### src/rtl/led_pattern_gen_pkg.sv
// led_pattern_gen_pkg: mode encoding and field widths shared by the LED pattern generator
package led_pattern_gen_pkg;
    localparam int PERIOD_W = 16;
    localparam int DUTY_W = 8;
    typedef enum logic [1:0] {
        MODE_OFF     = 2'd0,
        MODE_ON      = 2'd1,
        MODE_BLINK   = 2'd2,
        MODE_BREATHE = 2'd3
    } mode_t;
endpackage

### src/rtl/led_pattern_gen_if.sv
// led_pattern_gen_if: channel configuration write port with ack/err response pulses
interface led_pattern_gen_if;
    import led_pattern_gen_pkg::*;
    logic                we;
    logic [3:0]          ch;
    logic [1:0]          mode;
    logic [PERIOD_W-1:0] period;
    logic                ack;
    logic                err;
    modport master (output we, ch, mode, period, input ack, err);
    modport slave (input we, ch, mode, period, output ack, err);
endinterface

### src/rtl/led_pattern_gen_channel.sv
// led_channel: one LED engine (off/on/blink/breathe) stepped by the shared tick and pwm counter
module led_channel
    import led_pattern_gen_pkg::*;
#(
    parameter bit ACTIVE_LOW = 1'b1
) (
    input  logic                clk,
    input  logic                rst_n,
    input  logic                tick,
    input  logic                wr,
    input  mode_t               wr_mode,
    input  logic [PERIOD_W-1:0] wr_period,
    input  logic [DUTY_W-1:0]   pwm_cnt,
    output logic                led
);
    mode_t               mode, mode_nx;
    logic [PERIOD_W-1:0] period, period_nx, tcnt, tcnt_nx, eff_period;
    logic [DUTY_W-1:0]   duty, duty_nx, duty_step;
    logic                phase, phase_nx, down, down_nx, running, wrap, lit;

    always_ff @(posedge clk or negedge rst_n) begin
        if (!rst_n) begin
            mode   <= MODE_OFF;
            period <= PERIOD_W'(1);
            tcnt   <= '0;
            phase  <= 1'b1;
            duty   <= '0;
            down   <= 1'b0;
            led    <= ACTIVE_LOW;
        end else begin
            mode   <= mode_nx;
            period <= period_nx;
            tcnt   <= tcnt_nx;
            phase  <= phase_nx;
            duty   <= duty_nx;
            down   <= down_nx;
            led    <= lit ^ ACTIVE_LOW;
        end
    end

    always_comb begin
        eff_period = period == '0 ? PERIOD_W'(1) : period;
        running    = mode == MODE_BLINK || mode == MODE_BREATHE;
        wrap       = tcnt == eff_period - PERIOD_W'(1);
        duty_step  = down ? duty - DUTY_W'(1) : duty + DUTY_W'(1);
        mode_nx    = mode;
        period_nx  = period;
        tcnt_nx    = tcnt;
        phase_nx   = phase;
        duty_nx    = duty;
        down_nx    = down;
        // a write restarts the pattern and swallows any tick landing on the same edge
        if (wr) begin
            mode_nx   = wr_mode;
            period_nx = wr_period;
            tcnt_nx   = '0;
            phase_nx  = 1'b1;
            duty_nx   = '0;
            down_nx   = 1'b0;
        end else if (tick && running) begin
            tcnt_nx = wrap ? '0 : tcnt + PERIOD_W'(1);
            if (wrap && mode == MODE_BLINK) phase_nx = !phase;
            if (wrap && mode == MODE_BREATHE) begin
                duty_nx = duty_step;
                down_nx = duty_step == '1 || (down && duty_step != '0);
            end
        end
        lit = mode == MODE_ON || (mode == MODE_BLINK && phase) || (mode == MODE_BREATHE && pwm_cnt < duty);
    end
endmodule

### src/rtl/led_pattern_gen.sv
// led_pattern_gen: N_CH LED pattern channels sharing a tick prescaler, pwm counter and cfg decode
module led_pattern_gen
    import led_pattern_gen_pkg::*;
#(
    parameter int N_CH       = 4,
    parameter int TICK_DIV   = 50_000,
    parameter bit ACTIVE_LOW = 1'b1
) (
    input  logic              clk,
    input  logic              rst_n,
    led_pattern_gen_if.slave  cfg,
    output logic [N_CH-1:0]   led
);
    localparam int PW = $clog2(TICK_DIV);

    logic [PW-1:0]     pre;
    logic [DUTY_W-1:0] pwm_cnt;
    logic              tick, valid;

    assign tick  = pre == PW'(TICK_DIV - 1);
    assign valid = {1'b0, cfg.ch} < 5'(N_CH);

    always_ff @(posedge clk or negedge rst_n) begin
        if (!rst_n) begin
            pre     <= '0;
            pwm_cnt <= '0;
            cfg.ack <= 1'b0;
            cfg.err <= 1'b0;
        end else begin
            pre     <= tick ? '0 : pre + PW'(1);
            pwm_cnt <= pwm_cnt + DUTY_W'(1);
            cfg.ack <= cfg.we && valid;
            cfg.err <= cfg.we && !valid;
        end
    end

    for (genvar i = 0; i < N_CH; i++) begin : g_ch
        led_channel #(.ACTIVE_LOW(ACTIVE_LOW)) u_ch (
            .clk       (clk),
            .rst_n     (rst_n),
            .tick      (tick),
            .wr        (cfg.we && valid && cfg.ch == 4'(i)),
            .wr_mode   (mode_t'(cfg.mode)),
            .wr_period (cfg.period),
            .pwm_cnt   (pwm_cnt),
            .led       (led[i])
        );
    end
endmodule
### src/flat_wrapper.sv
// flat-port wrapper written by rule: the top's interface ports become plain ports
module led_pattern_gen_flat import led_pattern_gen_pkg::*;
#(
    parameter int N_CH       = 4,
    parameter int TICK_DIV   = 50_000,
    parameter bit ACTIVE_LOW = 1'b1
)
  (clk, rst_n, led, cfg_we, cfg_ch, cfg_mode, cfg_period, cfg_ack, cfg_err);
  led_pattern_gen_if cfg_i ();
  input  logic clk;
  input  logic rst_n;
  output logic [N_CH-1:0] led;
  input wire logic [$bits(cfg_i.we)-1:0] cfg_we;
  input wire logic [$bits(cfg_i.ch)-1:0] cfg_ch;
  input wire logic [$bits(cfg_i.mode)-1:0] cfg_mode;
  input wire logic [$bits(cfg_i.period)-1:0] cfg_period;
  output wire logic [$bits(cfg_i.ack)-1:0] cfg_ack;
  output wire logic [$bits(cfg_i.err)-1:0] cfg_err;
  assign cfg_i.we = cfg_we;
  assign cfg_i.ch = cfg_ch;
  assign cfg_i.mode = cfg_mode;
  assign cfg_i.period = cfg_period;
  assign cfg_ack = cfg_i.ack;
  assign cfg_err = cfg_i.err;
  led_pattern_gen #(.N_CH(N_CH), .TICK_DIV(TICK_DIV), .ACTIVE_LOW(ACTIVE_LOW)) u_core (.clk(clk), .rst_n(rst_n), .cfg(cfg_i), .led(led));
endmodule
### config.mk
export PLATFORM = asap7
export DESIGN_NAME = led_pattern_gen_flat
export DESIGN_NICKNAME = d
export VERILOG_FILES = /design/src/rtl/led_pattern_gen_pkg.sv /design/src/rtl/led_pattern_gen_if.sv /design/src/rtl/led_pattern_gen_channel.sv /design/src/rtl/led_pattern_gen.sv /design/src/flat_wrapper.sv
export SDC_FILE = /design/constraint.sdc
export NUM_CORES = 1
export LEC_CHECK = 0
export BUFFER_PORTS_ARGS = -buffer_cell BUFx4_ASAP7_75t_R
export CORE_MARGIN = 1
export CORE_UTILIZATION = 40
export CORNER = BC
export DETAILED_ROUTE_END_ITERATION = 12
export GPL_TIMING_DRIVEN = 0
export SETUP_SLACK_MARGIN = 20.0
export SYNTH_ARGS = -nofsm -noshare
export SYNTH_HDL_FRONTEND = slang
export SYNTH_SLANG_ARGS = --single-unit
export TNS_END_PERCENT = 100
### constraint.sdc
# times in ps, capacitances in fF
create_clock -name clk -period 310 [get_ports clk]
set_input_delay 15.5 -clock clk [delete_from_list [all_inputs] [get_ports clk]]
set_output_delay 15.5 -clock clk [all_outputs]
set_load 1 [all_outputs]
* Word-level counts from Yosys, hierarchy flattened
Index checks and enable logic that the tools add are counted.
** Storage, ports and cells
- Output and inout port bits :: 6
- Input bits :: 25
- Register bits after elaboration :: 206
** Operators by class
- Magnitude comparators :: 5
- Reduce and logical (&&, ||, !) cells :: 80
- Muxes and demuxes :: 57
- $add $sub $neg :: 18
- Bitwise logic cells :: 4
- Eq/ne operators :: 24
** Operators by type and width (number)
- two-way mux 16 bit :: 17
- two-way mux 8 bit :: 16
- adder 16 x 1 -> 16 bit (second input constant) :: 5
- == test 16 bit :: 4
- logical NOT 16 bit :: 4
- subtractor 16 x 1 -> 16 bit (second input constant) :: 4
- adder 8 x 1 -> 8 bit (second input constant) :: 5
- == test 8 bit (second input constant) :: 4
- < comparator 8 bit :: 4
- nonzero test 8 bit :: 4
- subtractor 8 x 1 -> 8 bit (second input constant) :: 4
- logical AND 1 bit :: 30
- two-way mux 1 bit :: 24
- nonzero test 2 bit :: 12
- == test 16 bit (second input constant) :: 1
- == test 2 bit (second input constant) :: 8
- logical OR 1 bit :: 16
- AND reduction 2 bit :: 8
- == test 2 x 1 -> 1 bit (second input constant) :: 4
- == test 4 x 2 -> 1 bit (second input constant) :: 2
- logical NOT 1 bit :: 5
- == test 4 x 1 -> 1 bit (second input constant) :: 1
- logical NOT 4 bit :: 1
- < comparator 4 x 3 -> 1 bit (second input constant) :: 1
- inverter 1 bit :: 4

* Depth between registers and ports, before layout
Gate-level depths: netlist of the first run.
- Depth in word-level cells :: 8
- Gate-level depth with buffers :: 12
- Mapped depth without buffers :: 11

* Modules after synthesis
From an unflattened synthesis of the first run, not the netlist that was laid out.
** Unflattened totals
- Cells, all modules :: 1776
- Area, all modules :: 242.699 um^2
** Modules (own cells, without submodules)
- led_channel :: area an instance 56.148 um^2, instances 4, cells each 416
- led_pattern_gen :: area an instance 18.108 um^2, instances 1, cells each 112

* Least setup slack after synthesis of the first run
No wires, ideal clock.
- Path type :: register to register
- Start :: register u_core.g_ch[1].u_ch.period[1]
- End :: register u_core.g_ch[1].u_ch.duty[4]
- Period minus slack after synthesis :: 315.0 ps
- Cell stages (with the launch flop) :: 11
- Arrival :: 300.4 ps
- Data required time :: 295.3 ps
- Path buffers :: 2
- Slack :: -5.0 ps
- Library setup time :: 14.7 ps
- Cell sequence :: DFFASRHQNx1 > AND4x1 > BUFx2 > AND5x1 > XNOR2x2 > AO221x1 > OR5x1 > OR5x1 > BUFx3 > NAND2x2 > OA21x2
** On the way
- Word-level cells in the longest chain between the ends :: 7
** RTL lines
- start: declaration :: RTL line led_pattern_gen_channel.sv:17 : logic [PERIOD_W-1:0] period, period_nx, tcnt, tcnt_nx, eff_period;
- start signal: assignment :: RTL line led_pattern_gen_channel.sv:32 : period <= period_nx;
- logical NOT 16 bit :: RTL line led_pattern_gen_channel.sv:42 : eff_period = period == '0 ? PERIOD_W'(1) : period;
- two-way mux 16 bit * :: RTL line led_pattern_gen_channel.sv:42
- subtractor 16 x 1 -> 16 bit * :: RTL line led_pattern_gen_channel.sv:44 : wrap = tcnt == eff_period - PERIOD_W'(1);
- == test 16 bit * :: RTL line led_pattern_gen_channel.sv:44
- logical AND 1 bit * :: RTL line led_pattern_gen_channel.sv:63 : if (wrap && mode == MODE_BREATHE) begin
- nonzero test 2 bit (no line) *
- AND reduction 2 bit (no line) *
- end signal: assignment :: RTL line led_pattern_gen_channel.sv:35 : duty <= duty_nx;
- end: declaration :: RTL line led_pattern_gen_channel.sv:18 : logic [DUTY_W-1:0] duty, duty_nx, duty_step;
Mark *: on every way between the ends. The rest lies on a longest branch, timed or not.
A chain may end at the register's enable or synchronous reset.

* Worst setup path after layout of the first run
- Start :: register u_core.g_ch[0].u_ch.period[2]
- End :: register u_core.g_ch[0].u_ch.tcnt[11]
** On the way
- Word-level cells in the longest chain between the ends :: 7
** RTL lines
- start: declaration :: RTL line led_pattern_gen_channel.sv:17
- start signal: assignment :: RTL line led_pattern_gen_channel.sv:32
- logical NOT 16 bit :: RTL line led_pattern_gen_channel.sv:42
- two-way mux 16 bit * :: RTL line led_pattern_gen_channel.sv:42
- subtractor 16 x 1 -> 16 bit * :: RTL line led_pattern_gen_channel.sv:44
- == test 16 bit * :: RTL line led_pattern_gen_channel.sv:44
- two-way mux 16 bit * :: RTL line led_pattern_gen_channel.sv:61 : tcnt_nx = wrap ? '0 : tcnt + PERIOD_W'(1);
- two-way mux 16 bit * :: RTL line led_pattern_gen_channel.sv:60 : end else if (tick && running) begin
- two-way mux 16 bit * :: RTL line led_pattern_gen_channel.sv:53 : if (wr) begin
- end signal: assignment :: RTL line led_pattern_gen_channel.sv:33 : tcnt <= tcnt_nx;
- end: declaration :: RTL line led_pattern_gen_channel.sv:17
Mark *: on every way between the ends. The rest lies on a longest branch, timed or not. The select of a mux whose other input is x is not followed.

==> results.ini, run 1 <==
[worst_setup_path]
crit_path_end_kind=register
path_max_fanout=8
critical_path_class=reg -> reg
rr_startpoint=u_core.g_ch[0].u_ch.period[2]
crit_end=u_core.g_ch[0].u_ch.tcnt[11]
r2r_setup_slack_ps=-3
worstReg2RegEnd=u_core.g_ch[0].u_ch.tcnt[11]
start_kind=register
cp.required_ps=370
reg2reg_depth=11
cp.arrival_ps=373
startpoint=u_core.g_ch[0].u_ch.period[2]

[drt]
routed_wl_um=5150
wire_per_inst_um=2.34
firstDrtPassIters=4
via_per_inst=7.54
drc_errors=0
dr_total_vias=16573
ant_nets=0
wl_m3_um=2660
route.m4.wl_um=386
drtIter0Drc=395
wl_m2_um=2040

[final_layout]
final_nets=2051
antenna_cells=0
layoutNonFillerInstCount=2198
syn_to_final_growth_pct=20.5
mostFrequentLayoutCells=DFFASRHQNx1, TIEHIx1, AO21x1
fill_cells=2752
drive_gt1_share_pct=35.7
multi_input_area_um2=125
postLayoutCoreUtil_pct=48.7
regArea_um2=78.1

[placement]
dp_slack_ps=-13.7
port_buffers=30
place_hpwl_um=3550
place.gp.congestion=0.573
post-place-cells=1978

[global_route]
grt_max_degree=76
track_usage_pct=9.55
grt-ovfl-total=0
grt_pass1_vias=14525
grt_pass1_wl_um=7840

[outcome]
outcome=finished, violations left
violations=negative setup slack

[die]
core_um2=529
rows=85
io_pins=31
dieArea_um2=630
initial_core_util_pct=40.4
die_h_um=25.1
fp.dieW_um=25.1

[flow_run]
cap_violations=0

[clock_network]
clk_pin_slew_ps=17
cts.sinks=206
clk_latency_ps=65
ctsLongestPathBuffers=3
h-tree-depth=1
cts-buffers-inserted=14
root_buffer=BUFx8
cts_tree=done

[timing]
rsz0062_at_grt=true
fin_crit_sh_pct=101
final_max_slew_viol_count=0
finalClockSkew_ps=7.42
hold_violations=0
slew_headroom_pct=33.9
period_minus_slack_ps=313
tightest_slew_ps=211
setup_viol=9
timing.fmax_mhz=3200
worst_slack_ps=-2.98
timing.hold.ws_ps=2.14

[yosys]
synth_top_area_share_pct=36.6
ys_warn_count=1
synth_top_area_cell=DFFASRHQNx1
ys_seq_area_share_pct=36.6
synth_ff_type=DFFASRHQNx1
syn_inst=1571
netlist_area_um2=214
ys_seq_elements=206
synthTopCellsByArea=DFFASRHQNx1, XNOR2x2, AO21x1
async_reset_ff_share_pct=100
syn_area_per_cell_um2=0.136
ys_types=47

[power_and_ir_drop]
vdd_drop_max_mv=4.66
intPower_mw=2.02
p_per_area_mw_per_mm2=12000
p_leak_nw=153
clkPwrFrac_pct=26.7
p_seq_share_pct=31.8
power.switching_mw=1.06
comb_power_share_pct=41.5
p_total_mw=3.08
switching_share_pct=34.5

[min_path]
hp-class=in -> reg

sequential cells by signal, indices dropped and copies added (netlist names):
name                     cells
u_core.cfg.ack               1
u_core.g_ch.u_ch.phase       4
u_core.pre                  16
u_core.g_ch.u_ch.duty       32
u_core.g_ch.u_ch.period     64
u_core.g_ch.u_ch.led         4
u_core.g_ch.u_ch.mode        8
u_core.cfg.err               1
u_core.g_ch.u_ch.down        4
u_core.g_ch.u_ch.tcnt       64
u_core.pwm_cnt               8
per-layer routing:
metal	part of all wire, %	GRT usage (%)	up-vias
M5	1.3	1.04	0
M7	0	0	-
M4	7.5	1.19	57
M2	40	23.8	9535
M1	-	-	6173
M6	0	0	0
M3	52	20.2	808
cell usage after synthesis (all sizes together) (26+ instances only):
| library cell | n |
|---|---|
| DFFASRHQN | 206 |
| AO21 | 164 |
| INV | 153 |
| NOR2 | 104 |
| AND3 | 91 |
| XNOR2 | 91 |
| BUF | 88 |
| OR3 | 86 |
| AND2 | 76 |
| NAND2 | 60 |
| AND4 | 50 |
| OA21 | 44 |
| XOR2 | 43 |
| OAI21 | 37 |
| OR2 | 34 |
| OR4 | 34 |
| OR5 | 26 |
worst min path at each step:
stage                      startpoint  depth (start not counted)                        endpoint  slack (ps)
floorplan                       rst_n                          0         u_core.g_ch[0].u_ch.led         -10
global placement    u_core.pwm_cnt[0]                          0               u_core.pwm_cnt[0]          29
detailed placement  u_core.pwm_cnt[0]                          0               u_core.pwm_cnt[0]          30
CTS                    cfg_period[15]                          4  u_core.g_ch[3].u_ch.period[15]         0.5
global route           cfg_period[10]                          4  u_core.g_ch[2].u_ch.period[10]         0.1
finish                 cfg_period[10]                          4  u_core.g_ch[3].u_ch.period[10]           2
power by group through the flow:
stage / logic, mW / registers (mW) / clock network [mW]
after floorplan: 0.872 / 1.03 / 0
after global placement: 0.984 / 1.06 / 0
after detailed placement: 0.994 / 1.06 / 0
after CTS: 1.23 / 0.981 / 0.835
after global routing: 1.33 / 0.987 / 0.863
final: 1.28 / 0.981 / 0.823
cell type report:
class                      instances  area share [%]
clock inverter                     6           0.215
tie                              206            3.50
tap                              170            1.93
inverter                         153            2.62
multi-input combinational       1125            48.5
clock buffer                      17            1.82
buffer                            88            3.08
timing repair buffer             227            7.97
sequential                       206            30.3
per-stage QoR:
stage,instance area [um^2],TNS (ps)
floorplan,224,0
global placement,232,-346
detailed placement,233,-352
CTS,253,-4.07
global route,257,-170
finish,257,-15.3
logic make-up (layout without fill, tap and decap cells):
| group | count (synthesis) | count (layout) | synth area share (%) |
|---|---|---|---|
| other cells | 1 | 206 | 0.0205 |
| simple gates | 603 | 605 | 26.7 |
| xor+xnor | 134 | 134 | 10.1 |
| buf+inv | 241 | 491 | 6.33 |
| fa+ha+maj | 15 | 15 | 1.09 |
| flops | 206 | 206 | 36.6 |
| compound gates | 371 | 371 | 19.2 |
timing repair:
action	4_1_cts	5_1_grt
hold buffers	58	5
gates resized for setup	36	30
setup buffers	98	27
setup endpoints to repair	97	92
hold endpoints to repair	131	7
cloned	7	2
pin swaps	62	46
worst max-delay path, cell delays in order, from the launching register on:
cell and delay [ps]:
DFFASRHQNx1 43, BUFx6f 14, AND4x1 24, BUFx6f 17, AND2x4 17, AND5x2 23
XNOR2x2 26, OR5x1 31, OR5x2 50, AND3x4 28, BUFx6f 14, AO21x2 18
Note: power is estimated with default switching activity, not from simulation.
==> run 2: changes to the inputs <==
clock period = 300 ps   (was 310 ps; I/O delays follow)
==> run 2 against run 1 <==
  * The run still ends with negative setup slack unresolved
  * Count of clock-buffer cells in the layout is 3 higher
  * Sequential power up 4%
  * Global-route usage is 0.22 points lower
  * Core utilization grew 0.15 points
  * Total power is 4.2% higher
  * Clock skew is 0.61 ps higher
  * Register-to-register slack got worse by 10 ps
  * First-iteration DRC count is 1.5% lower
  * Via count shrank 1.3%
  * Largest cell class unchanged
==> results.ini, run 2 (synthesis gave the netlist of run 1 again) <==
[clock_network]
cts.sinks=206  ; unchanged
cts-buffers-inserted=14  ; unchanged
clk_latency_ps=67  ; was 65 ps
clk_pin_slew_ps=17  ; about the same
root_buffer=BUFx8  ; unchanged
ctsLongestPathBuffers=3  ; unchanged
h-tree-depth=1  ; unchanged
cts_tree=done  ; unchanged

[final_layout]
largestRegisters=u_core.g_ch.u_ch.period x64, u_core.g_ch.u_ch.tcnt x64, u_core.g_ch.u_ch.duty x32  ; unchanged
drive_gt1_share_pct=35.9  ; was 35.7%
antenna_cells=0  ; unchanged
final_nets=2053  ; was 2,051
fill_cells=2715  ; was 2,752
layoutNonFillerInstCount=2201  ; was 2,198
mostFrequentLayoutCells=DFFASRHQNx1, TIEHIx1, AO21x1  ; unchanged
syn_to_final_growth_pct=20.9  ; was 20.5%

[outcome]
outcome=finished, violations left  ; unchanged
violations=negative setup slack  ; unchanged

[timing]
finalClockSkew_ps=8.04  ; was 7.42 ps
period_minus_slack_ps=313  ; about the same
fin_tns_setup_ps=-297  ; was -15.3 ps
setup_viol=33  ; was 9
hold_violations=0  ; unchanged
rsz0062_at_grt=true  ; unchanged
timing.fmax_mhz=3190  ; was 3200 MHz
worst_slack_ps=-13.4  ; was -2.98 ps
slew_headroom_pct=37.5  ; was 33.9%
tightest_slew_ps=200  ; was 211 ps
fin_crit_sh_pct=104  ; was 101%
final_max_slew_viol_count=0  ; unchanged

[drt]
routed_wl_um=5030  ; was 5150 um
drtIter0Drc=389  ; was 395
drc_errors=0  ; unchanged
top_layer_used=M5  ; unchanged
wl_m3_um=2650  ; was 2660 um
route.m4.wl_um=358  ; was 386 um
ant_nets=0  ; unchanged
wire_per_inst_um=2.28  ; was 2.34 um
via_per_inst=7.43  ; was 7.54
wl_m2_um=1930  ; was 2040 um
firstDrtPassIters=6  ; was 4
dr_total_vias=16353  ; was 16,573

[worst_setup_path]
reg2reg_depth=9  ; was 11
crit_end=u_core.g_ch[0].u_ch.tcnt[12]  ; was u_core.g_ch[0].u_ch.tcnt[11]
r2r_setup_slack_ps=-13  ; was -3 ps
slowest_stage=DFFASRHQNx1  ; was OR5x2
worst_path_largest_cell_delay_ps=50  ; about the same
startpoint=u_core.g_ch[0].u_ch.period[8]  ; was u_core.g_ch[0].u_ch.period[2]
rr_startpoint=u_core.g_ch[0].u_ch.period[8]  ; was u_core.g_ch[0].u_ch.period[2]
worstReg2RegEnd=u_core.g_ch[0].u_ch.tcnt[12]  ; was u_core.g_ch[0].u_ch.tcnt[11]
crit_path_end_kind=register  ; unchanged
path_cells=AND4x2, NAND2x2, AO32x1, AO222x2, OR5x1, OR5x2, AND3x4, BUFx6f, AO21x2  ; was BUFx6f, AND4x1, BUFx6f, AND2x4, AND5x2, XNOR2x2, OR5x1, OR5x2, AND3x4, BUFx6f, AO21x2
start_kind=register  ; unchanged
cp.arrival_ps=372  ; was 373 ps
path_depth=9  ; was 11
cp.required_ps=359  ; was 370 ps
critical_path_class=reg -> reg  ; unchanged
crit_family=simple AND/OR/NAND/NOR gates  ; unchanged
path_max_fanout=8  ; unchanged
path_buf_inv=1  ; was 3

[die]
rows=85  ; unchanged
die_h_um=25.1  ; unchanged
core_um2=529  ; unchanged
dieArea_um2=630  ; unchanged
initial_core_util_pct=40.4  ; unchanged
fp.dieW_um=25.1  ; unchanged
io_pins=31  ; unchanged

[min_path]
hp-class=in -> reg  ; unchanged

[power_and_ir_drop]
p_per_area_mw_per_mm2=12400  ; was 12,000 mW/mm^2
p_leak_nw=155  ; was 153 nW
vdd_drop_max_mv=5.09  ; was 4.66 mV

[global_route]
grt_max_degree=82  ; was 76
grt_pass1_vias=14655  ; was 14,525
grt_pass1_wl_um=7710  ; was 7840 um
track_usage_pct=9.33  ; was 9.55%
grt-ovfl-total=0  ; unchanged

[flow_run]
cap_violations=0  ; unchanged

[placement]
post-place-cells=1978  ; unchanged
place_hpwl_um=3560  ; was 3550 um
port_buffers=30  ; unchanged
place.gp.congestion=0.569  ; was 0.573

-- run 2: cell count changes in the layout (fill, tap and decap cells not counted), moves of 2 or more --
cell | previous run | this run
BUFx6f | 26 | 34
BUFx3 | 128 | 123
BUFx8 | 3 | 6
INVx2 | 1 | 4
AND3x2 | 0 | 2
AND3x4 | 4 | 2
AO22x1 | 18 | 20
AO22x2 | 3 | 1
INVx1 | 151 | 149
-- run 2: stage by stage --
stage               hold WS (ps)  total power [mW]  setup slack, ps  cell area [um^2]  utilization, %
finish                     0.618              3.21            -13.4               258            48.8
global route               0.826              3.31            -19.1               258            48.8
CTS                       0.0128              3.20            -11.4               254            48.0
detailed placement          29.7              2.12            -25.6               233            44.1
global placement            29.5              2.12            -25.4               232            43.9
floorplan                  -10.8              1.97            -3.00               224               -
-- run 2: routing by layer --
layer | track usage (%) | up-vias
M1 | - | 6181
M2 | 22.2 | 9297
M3 | 20.4 | 805
M4 | 1.14 | 70
M5 | 1.23 | 0
M6 | 0 | 0
M7 | 0 | -
-- run 2: what timing repair did --
| action | 4_1_cts | 5_1_grt |
|---|---|---|
| pin swaps | 31 | 44 |
| gates resized for setup | 40 | 23 |
| setup buffers | 97 | 28 |
| endpoints found under the setup margin | 98 | 94 |
| endpoints found under the hold margin | 126 | 3 |
| hold buffers | 62 | 2 |
| cloned | 6 | 4 |
-- run 2: layout make-up --
type / count / area [um^2] / share of cell area [%]
multi-input combinational: 1125 / 125 / 48.3
sequential: 206 / 78.1 / 30.2
timing repair buffer: 229 / 20.9 / 8.08
tie: 206 / 9.01 / 3.49
buffer: 88 / 8.16 / 3.16
inverter: 153 / 6.75 / 2.61
clock buffer: 20 / 5.37 / 2.08
tap: 170 / 4.96 / 1.92
clock inverter: 4 / 0.365 / 0.141
-- run 2: how the worst min path moves through the flow --
| stage | slack [ps] | to | cells after the start | from |
|---|---|---|---|---|
| floorplan | -11 | u_core.g_ch[0].u_ch.led | 0 | rst_n |
| global placement | 29 | u_core.pwm_cnt[0] | 0 | u_core.pwm_cnt[0] |
| detailed placement | 30 | u_core.g_ch[3].u_ch.tcnt[9] | 1 | rst_n |
| CTS | 0.01 | u_core.g_ch[1].u_ch.period[2] | 4 | cfg_period[2] |
| global route | 0.8 | u_core.g_ch[3].u_ch.period[6] | 4 | cfg_period[6] |
| finish | 0.6 | u_core.g_ch[3].u_ch.period[6] | 4 | cfg_period[6] |
-- run 2: report_power, final --
part	total (mW)	switching (mW)	internal, mW
Clock	0.907	0.400	0.507
Sequential	1.02	0.101	0.915
Combinational	1.29	0.588	0.704
Total	3.21	1.09	2.13
-- run 2: worst register-to-register path, stage delays in order (launching register included) --
cell	delay, ps
DFFASRHQNx1	50
AND4x2	40
NAND2x2	20
AO32x1	29
AO222x2	32
OR5x1	33
OR5x2	45
AND3x4	27
BUFx6f	16
AO21x2	18
==> run 3: changes to the inputs <==
ABC_CLOCK_PERIOD_IN_PS = 300   (was not set)
SKIP_CTS_REPAIR_TIMING = 1   (was not set)
==> run 3 against run 2 <==
  * The run ends with negative hold slack, negative setup slack unresolved
  * Core utilization increased by 0.22 points
  * Critical path depth increased by 2
  * Worst hold slack got worse by 1.2 ps
  * Total power increased by 0.78%
  * Sequential power about the same
  * Design area increased by 0.45%
  * Largest power group unchanged
  * Critical path type unchanged
  * Setup slack got worse by 5.9 ps
==> results.ini, run 3 (synthesis gave the netlist of run 1 again) <==
[placement]
dp_slack_ps=-25.6  ; unchanged
place_hpwl_um=3560  ; unchanged
place.gp.congestion=0.569  ; unchanged
port_buffers=30  ; unchanged

[clock_network]
ctsLongestPathBuffers=3  ; unchanged
clk_latency_ps=66  ; was 67 ps
clk_pin_slew_ps=17  ; about the same
root_buffer=BUFx8  ; unchanged
h-tree-depth=1  ; unchanged
cts-buffers-inserted=14  ; unchanged
cts_tree=done  ; unchanged
cts.sinks=206  ; unchanged

[worst_setup_path]
path_cells=BUFx6f, AND4x1, BUFx6f, AND2x4, AND5x2, XNOR2x2, OR5x1, OR5x1, BUFx6f, NAND2x1, OA211x2  ; was AND4x2, NAND2x2, AO32x1, AO222x2, OR5x1, OR5x2, AND3x4, BUFx6f, AO21x2
start_kind=register  ; unchanged
path_buf_inv=3  ; was 1
worstReg2RegEnd=u_core.g_ch[0].u_ch.duty[4]  ; was u_core.g_ch[0].u_ch.tcnt[12]
slowest_stage=OR5x1  ; was DFFASRHQNx1
cp.required_ps=350  ; was 359 ps
rr_startpoint=u_core.g_ch[0].u_ch.period[2]  ; was u_core.g_ch[0].u_ch.period[8]
crit_path_frequent_cell=BUFx6f
crit_path_end_kind=register  ; unchanged
path_max_fanout=8  ; unchanged
reg2reg_depth=11  ; was 9
cp.arrival_ps=369  ; was 372 ps
crit_family=simple AND/OR/NAND/NOR gates  ; unchanged
worst_path_largest_cell_delay_ps=47  ; was 50 ps
r2r_setup_slack_ps=-19  ; was -13 ps
path_depth=11  ; was 9
critical_path_class=reg -> reg  ; unchanged

[timing]
setup_viol=67  ; was 33
tightest_slew_ps=197  ; was 200 ps
timing.hold.ws_ps=-0.620  ; was 0.618 ps
finalClockSkew_ps=8.53  ; was 8.04 ps
rsz0062_at_grt=true  ; unchanged
period_minus_slack_ps=319  ; was 313 ps
fin_crit_sh_pct=106  ; was 104%
hold_violations=4  ; was 0
final_max_slew_viol_count=0  ; unchanged
slew_headroom_pct=38.6  ; was 37.5%
timing.fmax_mhz=3130  ; was 3190 MHz
fin_tns_setup_ps=-742  ; was -297 ps
worst_slack_ps=-19.3  ; was -13.4 ps

[power_and_ir_drop]
p_per_area_mw_per_mm2=12500  ; was 12,400 mW/mm^2
vdd_drop_max_mv=5.17  ; was 5.09 mV
p_leak_nw=156  ; was 155 nW

[final_layout]
final_nets=2074  ; was 2,053
antenna_cells=0  ; unchanged
largestRegisters=u_core.g_ch.u_ch.period x64, u_core.g_ch.u_ch.tcnt x64, u_core.g_ch.u_ch.duty x32  ; unchanged
fill_cells=2707  ; was 2,715
mostFrequentLayoutCells=DFFASRHQNx1, TIEHIx1, AO21x1  ; unchanged
regArea_um2=78.1  ; unchanged
multi_input_area_um2=124  ; was 125 um^2
syn_to_final_growth_pct=21.5  ; was 20.9%
drive_gt1_share_pct=36.4  ; was 35.9%

[drt]
routed_wl_um=4980  ; was 5030 um
ant_nets=0  ; unchanged
wl_m2_um=1920  ; was 1930 um
drc_errors=0  ; unchanged
firstDrtPassIters=4  ; was 6
wire_per_inst_um=2.24  ; was 2.28 um
route.m4.wl_um=355  ; was 358 um
dr_total_vias=16506  ; was 16,353
drtIter0Drc=322  ; was 389
via_per_inst=7.43  ; about the same
wl_m3_um=2630  ; was 2650 um

[global_route]
grt_pass1_vias=13855  ; was 14,655
track_usage_pct=8.77  ; was 9.33%
grt_max_degree=82  ; unchanged
grt_pass1_wl_um=7270  ; was 7710 um
grt-ovfl-total=0  ; unchanged

[outcome]
outcome=finished, violations left  ; unchanged
violations=negative hold slack, negative setup slack  ; was negative setup slack

[die]
core_um2=529  ; unchanged
io_pins=31  ; unchanged
initial_core_util_pct=40.4  ; unchanged
dieArea_um2=630  ; unchanged
die_h_um=25.1  ; unchanged
rows=85  ; unchanged
fp.dieW_um=25.1  ; unchanged

[min_path]
hold_depth=4  ; unchanged
hold_path_end=u_core.g_ch[1].u_ch.period[1]  ; was u_core.g_ch[3].u_ch.period[6]
holdCritStartpoint=cfg_period[1]  ; was cfg_period[6]
hp-class=in -> reg  ; unchanged

[flow_run]
cap_violations=0  ; unchanged

-- run 3: metrics by stage --
stage	utilization (%)	total power, mW	instances	area [um^2]
detailed placement	44.1	2.12	1978	233
floorplan	-	1.97	1776	224
global placement	43.9	2.12	1976	232
finish	49.0	3.24	2222	259
global route	49.0	3.34	2222	259
CTS	45.1	3.03	2002	239
-- run 3: worst max path at each step --
stage / from / slack, ps / end
2_1_floorplan: u_core.g_ch[0].u_ch.period[4] / -3 / u_core.g_ch[0].u_ch.duty[4]
3_3_place_gp: u_core.g_ch[0].u_ch.period[14] / -25 / u_core.g_ch[0].u_ch.tcnt[14]
3_5_place_dp: u_core.g_ch[0].u_ch.period[14] / -26 / u_core.g_ch[0].u_ch.tcnt[14]
4_1_cts: u_core.g_ch[0].u_ch.period[14] / -29 / u_core.g_ch[0].u_ch.tcnt[14]
5_1_grt: u_core.g_ch[0].u_ch.period[2] / -23 / u_core.g_ch[0].u_ch.tcnt[2]
6_report: u_core.g_ch[0].u_ch.period[2] / -19 / u_core.g_ch[0].u_ch.duty[4]
-- run 3: area by class of cell --
cell class / instances / area share [%]
Inverter: 153 / 2.60
Clock buffer: 20 / 2.07
Buffer: 88 / 3.10
Tap cell: 170 / 1.91
Clock inverter: 4 / 0.140
Multi-Input combinational cell: 1125 / 47.9
Timing Repair Buffer: 250 / 8.68
Tie cell: 206 / 3.47
Sequential cell: 206 / 30.1
-- run 3: worst min-delay path, stage by stage --
cell,delay [ps]
BUFx2,10
BUFx4,17
BUFx2,17
AO21x1,17
-- run 3: power breakdown --
group | internal (mW) | switching, mW | leakage [nW]
Sequential | 0.915 | 0.139 | 22.8
Combinational | 0.730 | 0.552 | 128
Clock | 0.507 | 0.396 | 5.56
-- run 3: layer usage --
metal  vias to the layer above  GRT usage [%]  part of all wire (%)
M1                        6222              -                     -
M2                        9444           21.1                    39
M3                         778           19.0                    53
M4                          62           1.21                   7.1
M5                           0          0.992                   1.4
M6                           0              0                     0
M7                           -              0                     0
